File: src/rtl/linear_out_pkg.sv
// Shared definitions for the tanh output stage: region codes, exponent bounds and FP constants.
// Imported by the region decoder, the output selector and the bus interface.
package linear_out_pkg;

    typedef enum logic [1:0] {
        HYPERBOLIC = 2'd0,
        SATURATION = 2'd1,
        LINEAR     = 2'd2
    } region_e;

    // Biased-exponent bounds: e < LIN_EXP is linear, e >= SAT_EXP saturates.
    localparam int unsigned LIN_EXP_DEF = 123;
    localparam int unsigned SAT_EXP_DEF = 130;

    localparam logic [31:0] FP_ONE  = 32'h3F80_0000;
    localparam logic [31:0] FP_ZERO = 32'h0000_0000;

    // Signed unit value, used as the saturated tanh result.
    function automatic logic [31:0] fp_unit(input logic sign);
        return {sign, FP_ONE[30:0]};
    endfunction

endpackage

File: src/rtl/linear_out_regions.sv
// Registered tanh region classifier on the operand exponent; 1 cycle latency, no backpressure.
// NaN is forced to LINEAR so it flows through the output stage untouched.
module regions
    import linear_out_pkg::*;
#(
    parameter int unsigned LIN_EXP = LIN_EXP_DEF,
    parameter int unsigned SAT_EXP = SAT_EXP_DEF
) (
    input  logic        clock,
    input  logic        resetn,
    input  logic [31:0] x,
    output logic [1:0]  region
);

    localparam logic [7:0] LIN_E = LIN_EXP[7:0];
    localparam logic [7:0] SAT_E = SAT_EXP[7:0];

    logic [7:0]  exp_w;
    logic        is_nan;
    region_e     region_d;
    region_e     region_q;

    assign exp_w  = x[30:23];
    assign is_nan = (exp_w == 8'hFF) && (x[22:0] != 23'd0);

    // Zero and denormals fall below LIN_E; infinities land at or above SAT_E.
    always_comb begin
        region_d = HYPERBOLIC;
        if (is_nan || (exp_w < LIN_E)) begin
            region_d = LINEAR;
        end else if (exp_w >= SAT_E) begin
            region_d = SATURATION;
        end
    end

    always_ff @(posedge clock) begin
        if (!resetn) begin
            region_q <= HYPERBOLIC;
        end else begin
            region_q <= region_d;
        end
    end

    assign region = region_q;

endmodule

File: config.mk
export PLATFORM = asap7
export DESIGN_NAME = regions
export DESIGN_NICKNAME = d
export VERILOG_FILES = /design/src/rtl/linear_out_pkg.sv /design/src/rtl/linear_out_regions.sv
export SDC_FILE = /design/constraint.sdc
export NUM_CORES = 1
export LEC_CHECK = 0
export BUFFER_PORTS_ARGS = -buffer_cell BUFx3_ASAP7_75t_R
export CAP_MARGIN = 20
export CORE_AREA = 1 1 5.1 5.3
export CORNER = WC
export DETAILED_ROUTE_END_ITERATION = 8
export DIE_AREA = 0 0 6.1 6.3
export MAX_ROUTING_LAYER = M5
export PLACE_DENSITY = 0.57
export SYNTH_ARGS = -nofsm -noshare
export SYNTH_HDL_FRONTEND = slang
export SYNTH_SLANG_ARGS = --single-unit
export TNS_END_PERCENT = 5
File: constraint.sdc
# times in ps, capacitances in fF
create_clock -name clock -period 310 [get_ports clock]
set_clock_uncertainty 5 [all_clocks]
set_input_delay 0 -clock clock [delete_from_list [all_inputs] [get_ports clock]]
set_output_delay 0 -clock clock [all_outputs]
set_load 0.5 [all_outputs]
==> impl_metrics.py, run 1 <==
metrics = {
    "outcome": {
        "status": "completed",
    },
    "clocking": {
        "cts_made_buffers": 3,
        "root_buffer": "BUFx2",
        "cts.sinks": 2,
        "clk_pin_slew_ps": 11,
        "cts_buffer_depth": 2,
        "cts-htree-levels": 1,
        "cts_tree": "done",
        "hold_buffers": 3,
        "cts_resized": 0,
        "cts_setup_buffers": 0,
    },
    "final_layout": {
        "area_delta_synth_final_pct": 157,
        "antenna_cells": 0,
        "final_nets": 99,
        "layout-drive-gt1-share_pct": 65.1,
        "fin_area_um2": 6.87,
        "largest_register_ffs": 2,
    },
    "floorplan": {
        "initial_core_util_pct": 16.3,
        "dieArea_um2": 38.4,
        "io_pins": 36,
        "core.rowCount": 15,
        "core_um2": 16.4,
        "die_w_um": 6.10,
        "die_h_um": 6.30,
    },
    "critical_path": {
        "path_delay_family": "simple AND/OR/NAND/NOR gates",
        "crit_path_start_kind": "input port",
        "endpoint_kind": "register",
        "cp.depth": 5,
        "worstSetupPathType": "in -> reg",
        "path_buf_inv": 1,
        "cpPeakStageDelay_ps": 72,
        "critical_path.max_fanout": 2,
        "cp.required_ps": 344,
        "critPathSlowestCell": "OR5x1",
        "startpoint": "x[6]",
        "cp_cell_sequence": "BUFx3 > OR4x1 > OR5x1 > OR3x1 > AO32x1",
        "arrival_ps": 254,
    },
    "timing": {
        "fmax_mhz": 4550,
        "fin_crit_sh_pct": 70.9,
        "hold_slack_ps": 7.47,
        "worst_pin_slew_ps": 41.6,
        "hold_viol": 0,
        "layout_min_cycle_time_ps": 220,
        "timing.setup.tns_ps": 0,
        "setup_viol": 0,
        "finalMaxSlewViolations": 0,
        "grt_setup_unrepaired": "no",
        "slew_headroom_pct": 87.0,
    },
    "hold_path": {
        "min_path_cells": 4,
        "hold_path_class": "in -> reg",
        "hp-start": "x[13]",
    },
    "global_route": {
        "grt_pass1_vias": 428,
        "grt_overflow": 0,
        "track_usage_pct": 4.55,
        "grt_pass1_wl_um": 165,
        "grt_max_degree": 4,
    },
    "job": {
        "max-cap-violations": 0,
    },
    "yosys": {
        "yosys-top-cells-area": "DFFHQNx1, OR4x1, OR5x1, AND4x1, OR3x1",
        "syn_area_per_cell_um2": 0.111,
        "yosys_warnings": 1,
        "ys_seq_elements": 2,
        "yosys.area.top_type_share_pct": 21.9,
        "netlist_instances": 24,
        "synthesis.area_um2": 2.67,
        "syn_nets": 58,
        "synth.distinct_cells": 14,
        "seq_area_frac_synth_pct": 21.9,
        "synth_top_area_cell": "DFFHQNx1",
    },
    "pwr": {
        "p_per_area_nw_per_um2": 3980,
        "irDropWorstVdd_v": 0.000974,
        "leakagePower_nw": 79.3,
    },
    "place": {
        "dp_hpwl_um": 91.5,
        "place_area_um2": 6.43,
        "gp_congestion": 0.492,
        "port_buffers": 34,
    },
    "drt": {
        "drt-wirelength-per-cell_um": 1.03,
        "drc": 0,
        "vias": 396,
        "dr.pass1.iters": 2,
        "viasPerCell": 4.26,
        "wirelength_um": 96,
        "drtIter0Drc": 9,
        "antenna_left": 0,
    },
}
through the flow:
step,util [%],instances,total power [mW],setup WS [ps]
floorplan,-,24,0.00820,44.3
global placement,39.2,87,0.0162,40.0
detailed placement,39.2,87,0.0163,39.2
CTS,41.9,93,0.0277,89.4
global route,41.9,93,0.0287,85.5
finish,41.9,93,0.0273,90.4
layout by cell type, fill, tap and decap left out:
cell type,count
AND2x2,1
AND3x1,1
AND4x1,2
AO21x1,1
AO32x1,1
AOI21x1,1
BUFx2,6
BUFx3,34
DFFHQNx1,2
INVx1,3
NAND2x1,1
NAND3x1,1
OR3x1,2
OR4x1,5
OR5x1,2
routing by layer:
layer  routed length (um)  track usage [%]  share of wire (%)  vias to the layer above
M6                      0                -                  0                        0
M1                      -                -                  -                      175
M7                      0                -                  0                        -
M2                     40             7.54                 42                      165
M3                     30             4.72                 31                       41
M5                     12             2.72                 13                        0
M4                     13             2.87                 14                       15
cells in the mapped netlist (all sizes together):
cell type  instances
AND2               1
AND3               1
OR5                2
AO32               1
OR3                2
BUF                1
NAND3              1
INV                3
AO21               1
DFFHQN             2
OR4                5
AND4               2
AOI21              1
NAND2              1
power breakdown:
part | switching [mW] | leakage, nW | total, mW | internal [mW]
clock network | 0.00320 | 2.83 | 0.0107 | 0.00751
logic | 0.00253 | 70.8 | 0.0102 | 0.00759
registers | 0.0000807 | 5.74 | 0.00643 | 0.00635
total | 0.00581 | 79.3 | 0.0273 | 0.0215
tightest hold or removal path, cell delays in order:
cell and delay, ps:
BUFx3 17, OR4x1 19, OR3x1 26, AOI21x1 15
cell families after synthesis:
group | share of synthesized area [%]
flip-flops | 21.9
AO/OA/AOI/OAI | 12.0
buffers and inverters | 8.20
AND/OR/NAND/NOR | 57.9
layout make-up:
type,instances,area [um2]
tap,30,0.875
fill,95,9.54
sequential,2,0.583
multi-input combinational,18,1.87
timing repair buffer,37,3.19
inverter,3,0.131
clock buffer,3,0.219
path summary, 6_finish.rpt:
check                   end  slack (ps)
max    region[1]$_SDFF_PN0_          90
min    region[0]$_SDFF_PP0_           7
(Power assumes the default switching activity.)
==> run 2, diff against run 1 <==
PLACE_DENSITY = 0.59   (was 0.57)
clock period = 180 ps   (was 310 ps; I/O delays follow)
==> impl_metrics.py, run 2 (synthesized netlist as in run 1, its figures left out) <==
metrics = {
    "outcome": {
        "status": "finished with violations",
        "violations": "setup timing",
    },
    "critical_path": {
        "cp.required_ps": 214,
        "critPathSlowestCell": "OR5x1",
        "cp_cell_sequence": "BUFx3 > OR4x1 > OR5x1 > OR3x1 > AO32x1",
        "arrival_ps": 238,
        "startpoint": "x[21]",
        "critical_path.max_fanout": 2,
        "crit_path_start_kind": "input port",
        "cp-endpoint": "region[1]$_SDFF_PN0_",
        "worstSetupPathType": "in -> reg",
        "endpoint_kind": "register",
        "cpPeakStageDelay_ps": 61,
    },
    "place": {
        "place_inst": 88,
        "port_buffers": 34,
        "gp_congestion": 0.533,
        "place_area_um2": 6.50,
        "dp_worst_setup_slack_ps": -76.2,
        "dp_hpwl_um": 93.8,
    },
    "clocking": {
        "root_buffer": "BUFx2",
        "cts-htree-levels": 1,
        "clk_pin_slew_ps": 11,
        "cts_tree": "done",
        "cts.sinks": 2,
        "cts_buffer_depth": 2,
        "cts_made_buffers": 3,
        "cts_setup_buffers": 0,
    },
    "drt": {
        "wl_m4_um": 19,
        "drt-wirelength-per-cell_um": 1.08,
        "drc": 0,
        "drtIter0Drc": 11,
        "wirelength_um": 99,
        "wl_m2_um": 35,
        "antenna_left": 0,
        "viasPerCell": 4.46,
        "vias": 410,
        "dr.pass1.iters": 2,
        "routed.top_layer": "M5",
        "m3WireLength_um": 35,
    },
    "pwr": {
        "finalPower_uw": 47.1,
        "power.switching_uw": 10.0,
        "p_comb_share_pct": 37.1,
        "irDropWorstVdd_v": 0.00207,
        "leakagePower_nw": 79.8,
        "intPower_uw": 37.0,
        "p_sw_share_pct": 21.3,
        "pwr-share-clk_pct": 39.3,
        "power_frac_seq_pct": 23.5,
        "p_per_area_nw_per_um2": 6870,
    },
    "final_layout": {
        "mostFrequentLayoutCells": "BUFx3, OR4x1, BUFx2, INVx1",
        "largest_register_ffs": 2,
        "fin_area_um2": 6.85,
        "final_cells": 92,
        "layout-drive-gt1-share_pct": 64.5,
        "final_util_pct": 41.8,
        "final_nets": 98,
        "area_delta_synth_final_pct": 157,
        "layout_commonest_cell": "BUFx3",
        "antenna_cells": 0,
    },
    "timing": {
        "slew_headroom_pct": 86.8,
        "setup_viol": 2,
        "worst_pin_slew_ps": 42.1,
        "hold_viol": 0,
        "grt_setup_unrepaired": "yes",
        "layout_min_cycle_time_ps": 204,
        "finalMaxSlewViolations": 0,
        "fin_crit_sh_pct": 113,
        "fin_ws_ps": -23.6,
        "fmax_mhz": 4910,
    },
    "global_route": {
        "grt_pass1_wl_um": 176,
        "grt_overflow": 0,
        "grt_pass1_vias": 483,
        "grt_max_degree": 4,
        "track_usage_pct": 4.78,
    },
    "floorplan": {
        "initial_core_util_pct": 16.3,
        "core.rowCount": 15,
        "die_h_um": 6.30,
        "die_w_um": 6.10,
        "core_um2": 16.4,
        "io_pins": 36,
        "dieArea_um2": 38.4,
    },
    "job": {
        "max-cap-violations": 0,
    },
    "hold_path": {
        "hold_path_class": "in -> reg",
    },
}
-- run 2: cell count changes in the layout (fill, tap and decap cells not counted) --
| cell | delta |
|---|---|
| BUFx2 | -1 |
| BUFx3 | -1 |
| BUFx6f | +1 |
-- run 2: power by group through the flow --
stage / Sequential, mW / Clock (mW) / Combinational (mW)
2_1_floorplan: 0.0112 / 0 / 0.00287
3_3_place_gp: 0.0112 / 0 / 0.0170
3_5_place_dp: 0.0112 / 0 / 0.0171
4_1_cts: 0.0111 / 0.0189 / 0.0174
5_1_grt: 0.0111 / 0.0201 / 0.0183
6_report: 0.0111 / 0.0185 / 0.0175
-- run 2: timing repair --
item / in CTS / in global routing
hold buffers: 1 / 0
setup endpoints to repair: 2 / 2
pin swaps: 2 / 0
gates resized for setup: 0 / 2
hold endpoints to repair: 2 / 0
-- run 2: stage by stage --
| step | setup TNS, ps | hold slack [ps] |
|---|---|---|
| finish | -31.6 | 7.50 |
| global route | -39.4 | 9.10 |
| CTS | -33.3 | 7.87 |
| detailed placement | -142 | 34.9 |
| global placement | -139 | 34.6 |
| floorplan | -109 | 5.25 |
-- run 2: area by class of cell --
type / count / area [um2]
clock buffers: 3 / 0.219
fillers: 98 / 9.55
inverters: 3 / 0.131
multi-input cells: 18 / 1.87
flip-flops and latches: 2 / 0.583
well taps: 30 / 0.875
repair buffers: 36 / 3.18
-- run 2: worst min-delay path by stage --
stage,from,endpoint,cells after the start
floorplan,resetn,region[0]$_SDFF_PP0_,2
detailed placement,resetn,region[0]$_SDFF_PP0_,3
finish,x[10],region[0]$_SDFF_PP0_,4
CTS,x[10],region[0]$_SDFF_PP0_,4
global placement,resetn,region[0]$_SDFF_PP0_,3
global route,resetn,region[0]$_SDFF_PP0_,4
-- run 2: per-layer routing --
layer / up-vias / track usage, %
M1: 173 / -
M2: 178 / 6.63
M3: 43 / 5.78
M4: 16 / 3.67
M5: 0 / 2.50
M6: 0 / -
M7: - / -
-- run 2: worst max-delay path, delay by kind of cell --
family	cells	cell delay, ps
AND/OR/NAND/NOR	3	168
buffers and inverters	1	21
AO/OA/AOI/OAI	1	48
